[src/rtl/ms2xs_coef_pack.sv]
// rtl/ms2xs_coef_pack.sv - packs W-bit coefficient beats LSB-first into dense D_WIDTH-bit words
//
// Optional feature macro: MS2XS_PACK_HDR_EN (emits one header word per frame).
//
// Ports:
//   clk        single clock, rising edge
//   reset      asynchronous, active-low; clears all state
//   s_tdata    [W-1:0] coefficient, [W+1:W] selection tag, upper bits ignored
//   s_tvalid   input beat valid
//   s_tlast    last coefficient of the frame
//   s_tready   input ready
//   m_tdata    packed output word
//   m_tvalid   output word valid
//   m_tlast    final word of the frame
//   m_tready   downstream ready
//   pack_done  one-cycle pulse after the final word handshakes
//   len_err    sticky; the last frame did not hold exactly N coefficients
module ms2xs_coef_pack #(
  parameter int D_WIDTH = 32,
  parameter int N       = 11,
  parameter int q       = 2048
) (
  input  logic               clk,
  input  logic               reset,
  input  logic [D_WIDTH-1:0] s_tdata,
  input  logic               s_tvalid,
  input  logic               s_tlast,
  output logic               s_tready,
  output logic [D_WIDTH-1:0] m_tdata,
  output logic               m_tvalid,
  output logic               m_tlast,
  input  logic               m_tready,
  output logic               pack_done,
  output logic               len_err
);

  localparam int W  = $clog2(q - 1);
  localparam int AW = D_WIDTH + W;
  localparam int LW = $clog2(AW);
  localparam int CW = (N > 1) ? $clog2(N) : 1;

  localparam logic [LW-1:0] D_LVL = LW'(D_WIDTH);
  localparam logic [LW-1:0] W_LVL = LW'(W);
  localparam logic [CW-1:0] CNT_LAST = CW'(N - 1);

  typedef enum logic [1:0] {
    IDLE  = 2'd0,
    RUN   = 2'd1,
    FLUSH = 2'd2
`ifdef MS2XS_PACK_HDR_EN
    , HDR = 2'd3
`endif
  } state_t;

  state_t          state;
  logic [AW-1:0]   acc;    // bits at and above level are always zero
  logic [LW-1:0]   level;
  logic [CW-1:0]   cnt;
  logic [AW-1:0]   ins;

  // Only the tag and coefficient fields are meaningful; the rest of the bus is ignored.
  logic unused_bits;
  assign unused_bits = ^s_tdata;

  // Coefficient placed at the current fill position; level < D_WIDTH on accept so it fits.
  assign ins = {{D_WIDTH{1'b0}}, s_tdata[W-1:0]} << level;

`ifdef MS2XS_PACK_HDR_EN
  // The tag is only consumed by the header word.
  logic [1:0]         sel;
  logic [D_WIDTH-1:0] hdr_word;

  always_comb begin
    hdr_word        = '0;
    hdr_word[1:0]   = sel;
    hdr_word[31:16] = 16'(N);
  end
`endif

  // Handshake signals are decoded from state/level only, so there is no path
  // from s_* to m_* or from m_tready to s_tready. In RUN, s_tready and m_tvalid
  // are mutually exclusive, so accept and drain never happen in the same cycle.
  always_comb begin
    s_tready = 1'b0;
    m_tvalid = 1'b0;
    m_tlast  = 1'b0;
    m_tdata  = acc[D_WIDTH-1:0];
    case (state)
      RUN: begin
        s_tready = (level < D_LVL);
        m_tvalid = (level >= D_LVL);
      end
      FLUSH: begin
        m_tvalid = 1'b1;
        m_tlast  = (level <= D_LVL);
      end
`ifdef MS2XS_PACK_HDR_EN
      HDR: begin
        m_tvalid = 1'b1;
        m_tdata  = hdr_word;
      end
`endif
      default: ;
    endcase
  end

  always_ff @(posedge clk or negedge reset) begin
    if (!reset) begin
      state     <= IDLE;
      acc       <= '0;
      level     <= '0;
      cnt       <= '0;
      pack_done <= 1'b0;
      len_err   <= 1'b0;
`ifdef MS2XS_PACK_HDR_EN
      sel       <= '0;
`endif
    end else begin
      pack_done <= 1'b0;
      case (state)
        IDLE: begin
          // Peek at the first beat for its tag without consuming it.
          if (s_tvalid) begin
`ifdef MS2XS_PACK_HDR_EN
            sel   <= s_tdata[W+1:W];
            state <= HDR;
`else
            state <= RUN;
`endif
          end
        end
`ifdef MS2XS_PACK_HDR_EN
        HDR: begin
          if (m_tready) state <= RUN;
        end
`endif
        RUN: begin
          if (s_tvalid && s_tready) begin
            acc   <= acc | ins;
            level <= level + W_LVL;
            if (cnt != '1) cnt <= cnt + CW'(1);
            if (s_tlast) begin
              len_err <= (cnt != CNT_LAST);
              state   <= FLUSH;
            end
          end else if (m_tvalid && m_tready) begin
            acc   <= acc >> D_WIDTH;
            level <= level - D_LVL;
          end
        end
        FLUSH: begin
          if (m_tready) begin
            if (m_tlast) begin
              acc       <= '0;
              level     <= '0;
              cnt       <= '0;
              pack_done <= 1'b1;
              state     <= IDLE;
            end else begin
              acc   <= acc >> D_WIDTH;
              level <= level - D_LVL;
            end
          end
        end
        default: state <= IDLE;
      endcase
    end
  end

endmodule

[config.mk]
export PLATFORM = ihp-sg13g2
export DESIGN_NAME = ms2xs_coef_pack
export DESIGN_NICKNAME = d
export VERILOG_FILES = /design/src/rtl/ms2xs_coef_pack.sv
export SDC_FILE = /design/constraint.sdc
export NUM_CORES = 1
export LEC_CHECK = 0
export ABC_AREA = 1
export BUFFER_PORTS_ARGS = -buffer_cell sg13g2_buf_2
export CORE_UTILIZATION = 51
export DETAILED_ROUTE_END_ITERATION = 10
export GPL_ROUTABILITY_DRIVEN = 1
export PLACE_DENSITY = 0.79
export SLEW_MARGIN = 10
export SYNTH_ARGS = -nofsm -noshare
export SYNTH_HDL_FRONTEND = slang
export SYNTH_SLANG_ARGS = --single-unit
[constraint.sdc]
create_clock -name clk -period 1 [get_ports clk]
set_input_delay 0.3 -clock clk [delete_from_list [all_inputs] [get_ports clk]]
set_output_delay 0.3 -clock clk [all_outputs]
set_load 0.01 [all_outputs]
# --- Word-level counts from Yosys, hierarchy flattened ---
# Cells that the tools add are included.
word_totals:
  reg_bits: 57
  inputBits: 37
  output_inout_bits: 37
  elab_cells: 60
classes:
  add_sub_neg: 3
  n_lt_le_gt_ge: 3
  eq_ne: 11
  n_shift: 1
  mux: 27
  bitwise: 1
  reduce_logical: 8
ops:
  columns: ["operator", "count"]
  rows:
  - ["$mux W43", 3]
  - ["$pmux W43 S2", 1]
  - ["$or A43 B43 Y43", 1]
  - ["$shl A11 B6 Y43", 1]
  - ["$mux W6", 4]
  - ["$mux W4", 4]
  - ["$ne A2 B2 Y1 const B", 6]
  - ["$pmux W6 S2", 1]
  - ["$mux W11", 1]
  - ["$mux W2", 5]
  - ["$reduce_and A5 Y1", 2]
  - ["$ne A4 B4 Y1 const B", 2]
  - ["$pmux W4 S2", 1]
  - ["$add A6 B4 Y6 const B", 1]
  - ["$ge A6 B6 Y1 const B", 1]
  - ["$le A6 B6 Y1 const B", 1]
  - ["$lt A6 B6 Y1 const B", 1]
  - ["$pmux W2 S3", 1]
  - ["$reduce_and A3 Y1", 2]
  - ["$sub A6 B6 Y6 const B", 1]
  - ["$mux W1", 5]
  - ["$add A4 B1 Y4 const B", 1]
  - ["$ne A3 B3 Y1 const B", 1]
  - ["$eq A2 B1 Y1 const B", 1]
  - ["5 further kinds", 6]

# --- Depth between registers and ports, before layout ---
# Gate-level depths: netlist (run 1).
logic_depth:
  depth_word: 6
  depth_mapped: 11

# --- Worst setup path after synthesis (run 1) ---
# OpenSTA, ideal clock, no wires.
synth_timing:
  path_kind: "flip-flop to flip-flop"
  startpoint: "register state[0]"
  endpoint: "register acc[0]"
  setup_ns: 0.127
  arrival_time_ns: 0.952
  slack_ns: -0.079
  stages_incl_launch_ff: 9
  path_cell_list: "dfrbpq_1 -> inv_2 -> nor2_2 -> inv_2 -> o21ai_1 -> nand2_2 -> nor2_2 -> inv_2 -> o21ai_1"
synth_via:
  elab_chain_len: 5
synth_lines:
  columns: ["element", "line", "text"]
  rows:
  - ["from (decl)", "55", "state_t state;"]
  - ["from (signal assigned)", "109", "state <= IDLE;"]
  - ["from (signal assigned)", "128", "state <= RUN;"]
  - ["from (signal assigned)", "144", "state <= FLUSH;"]
  - ["$eq A2 B2 Y1 / $eq A2 B1 Y1 (equally long branches)", "88", "case (state)"]
  - ["$pmux W1 S2 *", "88", null]
  - ["named net m_tvalid", "30", "output logic m_tvalid,"]
  - ["$logic_and A1 B1 Y1 *", "146", "end else if (m_tvalid && m_tready) begin"]
  - ["$ne A3 B3 Y1 (no source line) *", null, null]
  - ["$reduce_and A3 Y1 (no source line) *", null, null]
  - ["to (signal assigned)", "139", "acc <= acc | ins;"]
  - ["to (signal assigned)", "147", "acc <= acc >> D_WIDTH;"]
  - ["to (signal assigned)", "160", "acc <= acc >> D_WIDTH;"]
  - ["to (decl)", "56", "logic [AW-1:0] acc;"]
# Mark *: on every way through the listed nets, which the timed path passes. The rest lies on a longest branch. The select of a mux whose other input is x is not followed.
# A chain may end at the register's enable or synchronous reset.

# --- Final worst setup path (run 1) ---
layout_timing:
  startpoint: "register level[0]"
  endpoint: "output port m_tlast"
layout_via:
  elab_chain_len: 2
layout_lines:
  columns: ["element", "line", "text"]
  rows:
  - ["from (decl)", "57", "logic [LW-1:0] level;"]
  - ["from (signal assigned)", "140", "level <= level + W_LVL;"]
  - ["from (signal assigned)", "148", "level <= level - D_LVL;"]
  - ["from (signal assigned)", "161", "level <= level - D_LVL;"]
  - ["$le A6 B6 Y1", "95", "m_tlast = (level <= D_LVL);"]
  - ["$mux W1", "88", null]
  - ["to (decl)", "31", "output logic m_tlast,"]
# No other way between the ends.

==> metrics.md, run 1 <==
| Metric | Value |
|---|---|
| Status | finished, violations left |
| Failing checks | max-fanout violations, negative setup slack |
| Setup Viol. Count Final | 59 |
| Share of post-route cells with drive strength above 1 | 29.4% |
| Diode count | 0 |
| FF-to-FF End | acc[8] |
| Setup WS post-layout | -348 ps |
| Flop pwr share | 37.1% |
| Leakage Power | 0.262 uW |
| Minimum clock period | 1350 ps |
| Synth Register Bits | 57 |
| Clock Tree Buf Depth | 2 |
| Worst Path Arrival | 1050 ps |
| Metal3 Routed Length | 5900 um |
| Mapped Area | 6090 sq um |
| DP Worst Slack | -263 ps |
| Wl on Metal2 | 8710 um |
| Starting Density | 52.8% |
| H-tree levels | 4 |
| Peak supply drop | 0.0156 V |
| Pwr Density | 1470 nW/um^2 |
| Vias in the first global route | 3747 |
| Tcrit/Tclk final | 135% |
| Initial antenna violation count | 0 |
| Unrepaired setup endpoints after global routing | true |
| Port Buffers | 52 |
| # Taps | 0 |
| Switching Fraction | 34.5% |
| Startpoint Class | flop |
| Core area | 11500 sq um |
| CP Class | reg2out |
| # clock sinks | 57 |
| Vias/cell | 6.05 |
| DR pass1 iterations | 5 |
| Fillers | 472 |
| Congestion Overflow GR | 0 |
| Total track usage | 10.1% |
| Worst r2r src | level[0] |
| Top Metal Used | Metal5 |
| Max-fanout violation count | 1 |
| Post-route clock skew | 5.29 ps |
| Overall power | 12700 uW |
| Endpoints failing hold | 0 |
| Worst-margin pin slew | 193 ps |
| Final net count | 688 |
| Die area | 20800 sq um |
| Comb pwr share | 46.8% |
| Core Rows | 28 |
| Min-Delay Path Class | in2reg |
| Yosys Warn Count | 1 |
| Clock network fraction of total power | 16.1% |
| Min-delay src | s_tvalid |
| WHS Path Cells | 4 |
| Max-Cap Viols | 0 |
| Critical-path maximum fanout | 2 |
| R2r setup slk | -320 ps |
| DRC Markers | 0 |
| Worst-Skew Late Latency | 330 ps |
| Worst Path Required | 700 ps |
| Total CTS buffers | 17 |
| Root Buffer | buf_4 |
| Worst Hold End | state[0] |
| CTS tree | done |
| Syn avg cell area | 13.3 sq um |
| Die X | 144 um |
| Die Y | 144 um |
| Final GP Congestion | 0.513 |
| Register area share after synthesis | 45.9% |
| Post-Syn Nets | 494 |
| First-pass GRT wire length | 24200 um |
| Crit end category | primary output |
| Reg clk slew, reported paths | 30 ps |
| Yosys cell types | 21 |
| Metal4 Wirelength | 1130 um |
| Dpl hpwl | 10200 um |
| Rel. slew slack | 92.3% |
| Io pins | 74 |
| Post-Syn Instances | 457 |
| Worst hold slack | 223 ps |
| Iter 0 DRT Violations | 416 |
| FMAX | 742 MHz |
| P&R area growth vs syn | 42.1% |
| Internal power | 8310 uW |
| Worst R2R Path Depth | 12 |
| # hold bufs at CTS | 0 |
| Routed length per placed instance | 23.7 um |
| Net switching power figure | 4380 uW |
| Largest net degree at the start of global routing | 17 |
| Vias | 4014 |
| Final Max Slew Viols | 0 |
| Drt total wl | 15800 um |
| Routed Antenna Nets | 0 |
[sequential cells by signal, indices dropped and copies added (netlist names)]
| name | cells |
|---|---|
| pack_done | 1 |
| len_err | 1 |
| level | 6 |
| cnt | 4 |
| acc | 43 |
| state | 2 |
[stage by stage]
step | TNS [ps] | cell area [sq um] | cells | util [%]
final | -13290 | 8650 | 664 | 75.0
after global routing | -18910 | 8650 | 664 | 75.0
after CTS | -9430 | 8350 | 648 | 72.4
after detailed placement | -7110 | 7280 | 580 | 63.1
after global placement | -6000 | 7280 | 580 | 63.1
after floorplan | -1270 | 6160 | 457 | -
[critical path, stage by stage, from the launching register on]
cell and delay [ps]:
dfrbpq_2 190, nor2_2 80, nand2_2 80, o21ai_1 150, nand2_2 90, inv_2 60
buf_8 80
[worst max path at each step]
| stage | depth (start not counted) | startpoint | endpoint |
|---|---|---|---|
| finish | 6 | level[0] | m_tlast |
| global route | 12 | level[0] | acc[8] |
| CTS | 6 | level[0] | m_tlast |
| detailed placement | 10 | s_tdata[1] | acc[18] |
| global placement | 10 | s_tdata[1] | acc[18] |
| floorplan | 8 | state[0] | acc[0] |
[power by group through the flow]
stage               combinational (uW)  clock (uW)  sequential [uW]
finish                            5940        2050             4700
global route                      6510        2200             4770
detailed placement                4460           0             4720
floorplan                         2790           0             4610
global placement                  4330           0             4690
CTS                               5270        2050             4680
[final cells by class]
class | count | area [sq um] | area share (%)
sequential | 57 | 2800 | 32.4
multi-input combinational | 300 | 2780 | 32.1
timing repair buffer | 227 | 2250 | 26.0
clock buffer | 25 | 450 | 5.20
inverter | 48 | 327 | 3.78
clock inverter | 7 | 38.1 | 0.441
[cell usage in the layout, fill, tap and decap left out, types with 2 or more instances in the layout]
cell type,synthesis,final
nor2b_1,3,2
inv_1,41,41
inv_4,1,2
nand4_1,2,2
buf_4,5,2
a22oi_1,13,13
a21oi_1,15,9
buf_8,0,40
nand2_1,83,54
nand2b_1,5,5
dfrbpq_1,57,51
nor2_2,8,21
inv_2,6,9
nor2_1,29,16
a21o_1,4,4
nand2_2,3,32
dfrbpq_2,0,6
a21oi_2,0,6
buf_2,7,71
o21ai_1,51,51
buf_1,40,137
nand3_1,82,82
buf_16,0,2
inv_8,0,3
[cell families after synthesis]
kind of cell | after synthesis | synth area share (%)
simple gates | 216 | 29.3
buf+inv | 100 | 11.6
compound gates | 83 | 13.0
flops | 57 | 45.9
mux | 1 | 0.298
[cell usage after synthesis (all sizes together)]
| master | instances | area share, % |
|---|---|---|
| a21o | 4 | 0.83 |
| nand2b | 5 | 0.75 |
| a22oi | 13 | 2.3 |
| o21ai | 51 | 7.6 |
| nand2 | 86 | 10 |
| mux2 | 1 | 0.30 |
| a21oi | 15 | 2.2 |
| buf | 52 | 7.0 |
| inv | 48 | 4.6 |
| and2 | 1 | 0.15 |
| nand3 | 82 | 12 |
| nand4 | 2 | 0.36 |
| nor2 | 37 | 4.9 |
| nor2b | 3 | 0.45 |
| dfrbpq | 57 | 46 |
[layer usage]
metal   vias up  global-route usage [%]
Metal4        8                  0.0219
Metal2     1839                    28.8
Metal1     1938                       -
Metal3      229                    13.6
Metal5        -                       0
[repair_timing]
item	in CTS	in global routing
gates cloned	0	0
gates resized for setup	65	37
setup buffers	45	24
pin swaps	55	38
setup endpoints to repair	56	61
(Power assumes the default switching activity.)
==> run 2: changes to the inputs <==
--- a/config.mk
+++ b/config.mk
@@ -11,6 +11,7 @@
 export DETAILED_ROUTE_END_ITERATION = 10
 export GPL_ROUTABILITY_DRIVEN = 1
 export PLACE_DENSITY = 0.79
+export SETUP_SLACK_MARGIN = 0.02
 export SLEW_MARGIN = 10
 export SYNTH_ARGS = -nofsm -noshare
 export SYNTH_HDL_FRONTEND = slang
==> constraint.sdc (replaced) <==
create_clock -name clk -period 1 [get_ports clk]
set_input_delay 0.15 -clock clk [delete_from_list [all_inputs] [get_ports clk]]
set_output_delay 0.15 -clock clk [all_outputs]
set_load 0.01 [all_outputs]
==> run 2 against run 1 <==
The flow still finishes with violations (max-fanout violations, negative setup slack). Setup slack lost 39 ps. Sequential cell count is the same. Maximum frequency fell by 2.8%. Non-clock buffer count shrank 23. Clock skew up 1.9 ps.
==> metrics.md, run 2 (synthesis gave the netlist of run 1 again) <==
| Metric | Value |
|---|---|
| Setup WS post-layout | -388 ps (-39.1 ps) |
| Final Max Slew Viols | 0 (unchanged) |
| Routed length per placed instance | 22.2 um (-6.3%) |
| Internal power | 7830 uW (-5.7%) |
| DP Worst Slack | -163 ps (+99.7 ps) |
| Total CTS buffers | 17 (unchanged) |
| DR pass1 iterations | 4 (-1) |
| Die X | 144 um (unchanged) |
| Area after DPL | 7200 sq um (-1.1%) |
| Max-fanout violation count | 1 (unchanged) |
| Vias/cell | 5.88 (-2.7%) |
| Total track usage | 8.94% (-1.2 points) |
| Die area | 20800 sq um (unchanged) |
| Port Buffers | 52 (unchanged) |
| Post-route clock skew | 7.22 ps (+1.93 ps) |
| Vias | 3770 (-6.1%) |
| Minimum clock period | 1390 ps (+39.1 ps) |
| Metal3 Routed Length | 5600 um (-5.2%) |
| Worst Path Arrival | 1240 ps (+190 ps) |
| Unrepaired setup endpoints after global routing | true |
| Registers with the most flip-flops | acc x43, level x6, cnt x4 |
| Utilization after layout | 70.7% (-4.2 points) |
| Setup Viol. Count Final | 58 (-1.7%) |
| Routed Antenna Nets | 0 (unchanged) |
| Vias in the first global route | 3558 (-5.0%) |
| CP Class | reg2out |
| Diode count | 0 (unchanged) |
| Worst R2R Path Depth | 11 (-1) |
| Root Buffer | buf_4 |
| H-tree levels | 4 (unchanged) |
| Leakage Power | 0.273 uW (+4.2%) |
| Max-Cap Viols | 0 (unchanged) |
| Most frequent cells in the layout | buf_1, nand3_1, nand2_1 |
| DRC Markers | 0 (unchanged) |
| Worst r2r src | level[0] |
| Startpoint Class | flop |
| Initial antenna violation count | 0 (unchanged) |
| Min-Delay Path Class | in2async |
| Io pins | 74 (unchanged) |
| Iter 0 DRT Violations | 340 (-18%) |
| Commonest non-fill, non-tap cell in the layout | buf_1 |
| Post-route cell area | 8160 sq um (-5.7%) |
| R2r setup slk | -310 ps (about the same) |
| Starting Density | 52.8% (unchanged) |
| Clock Tree Buf Depth | 2 (unchanged) |
| Reg with most FFs | acc |
| Final GP Congestion | 0.497 (-3.0%) |
| Flop pwr share | 39.5% (+2.4 points) |
| Failing checks | max-fanout violations, negative setup slack |
| Wl on Metal2 | 7650 um (-12%) |
| Worst-margin pin slew | 222 ps (+28.5 ps) |
| Net switching power figure | 4020 uW (-8.2%) |
| # clock sinks | 57 (unchanged) |
| Share of post-route cells with drive strength above 1 | 24.0% (-5.3 points) |
| Crit end category | primary output |
| Tcrit/Tclk final | 139% (+3.9 points) |
| Dpl hpwl | 10100 um (-1.1%) |
| Rel. slew slack | 91.2% (-1.1 points) |
| Die Y | 144 um (unchanged) |
| Endpoints failing hold | 0 (unchanged) |
| P&R area growth vs syn | 34.0% |
| Worst Path Required | 850 ps (+150 ps) |
| Metal4 Wirelength | 1010 um (-10%) |
| Drt total wl | 14300 um (-9.5%) |
| FF-to-FF End | cnt[1] |
| Peak supply drop | 0.0279 V (+79%) |
| # Taps | 0 (unchanged) |
| Core Rows | 28 (unchanged) |
| Final net count | 665 (-3.3%) |
| First-pass GRT wire length | 21600 um (-11%) |
| Worst-Skew Late Latency | 340 ps (about the same) |
| Comb pwr share | 43.3% (-3.5 points) |
| Largest net degree at the start of global routing | 17 (unchanged) |
| Critical-path maximum fanout | 2 (unchanged) |
| Overall power | 11900 uW (-6.6%) |
| Clock network fraction of total power | 17.2% (+1.1 points) |
| Reg clk slew, reported paths | 40 ps (about the same) |
| Status | finished, violations left |
| FMAX | 721 MHz (-2.8%) |
| CTS tree | done |
| Fin cells | 641 (-3.5%) |
| Switching Fraction | 33.9% (-0.59 points) |
| Max reg flops | 43 (unchanged) |
| Congestion Overflow GR | 0 (unchanged) |
| Core area | 11500 sq um (unchanged) |
| Cells after DPL | 583 (+0.52%) |
| Pwr Density | 1450 nW/um^2 (-0.97%) |
-- run 2: cell types whose count changed in the layout (fill, tap and decap cells not counted), sizes merged --
cell,change
buf,-24
dlygate4sd3,+1
-- run 2: per-layer routing --
metal	vias to the layer above	share of wire [%]	global-route usage (%)
Metal5	-	0	0
Metal4	2	7.1	0.592
Metal3	184	39	12.6
Metal2	1707	54	24.1
Metal1	1877	-	-
-- run 2: critical path, cell delays in order, from the launching register on --
cell and delay [ps]:
dfrbpq_2 190, nor2_2 80, nand2_2 80, o21ai_1 180, nand2_2 110, buf_8 100, inv_8 20, buf_1 60
buf_2 90
-- run 2: per-stage QoR --
stage | setup TNS [ps] | hold slack (ps)
5_1_grt | -15780 | 30.7
2_1_floorplan | -1330 | 247
4_1_cts | -9520 | 1.32
3_5_place_dp | -4990 | 272
3_3_place_gp | -4230 | 268
6_report | -10800 | 44.0
-- run 2: worst max path at each step --
stage / start / end / slack, ps / cells past startpoint
after floorplan: state[0] / acc[0] / -70 / 8
after global placement: level[0] / acc[41] / -110 / 9
after detailed placement: level[0] / acc[41] / -160 / 9
after CTS: level[0] / m_tlast / -290 / 8
after global routing: level[0] / m_tlast / -460 / 8
final: level[0] / m_tlast / -390 / 8
-- run 2: area by class of cell --
type / instances / area, sq um
Sequential cell: 57 / 2800
Multi-Input combinational cell: 300 / 2690
Timing Repair Buffer: 204 / 1860
Clock buffer: 25 / 450
Fill cell: 535 / 3370
Clock inverter: 7 / 38.1
Inverter: 48 / 321
-- run 2: timing repair --
item	4_1_cts	5_1_grt
endpoints found under the hold margin	0	1
pin swaps	12	25
gates resized for setup	21	29
endpoints found under the setup margin	59	60
setup buffers	17	12
hold buffers	0	1
-- run 2: power by group through the flow --
stage	clock network, uW	logic (uW)	registers, uW
after floorplan	0	2830	4610
final	2040	5140	4680
after CTS	2040	4690	4670
after global routing	2170	5670	4750
after global placement	0	4290	4690
after detailed placement	0	4390	4720
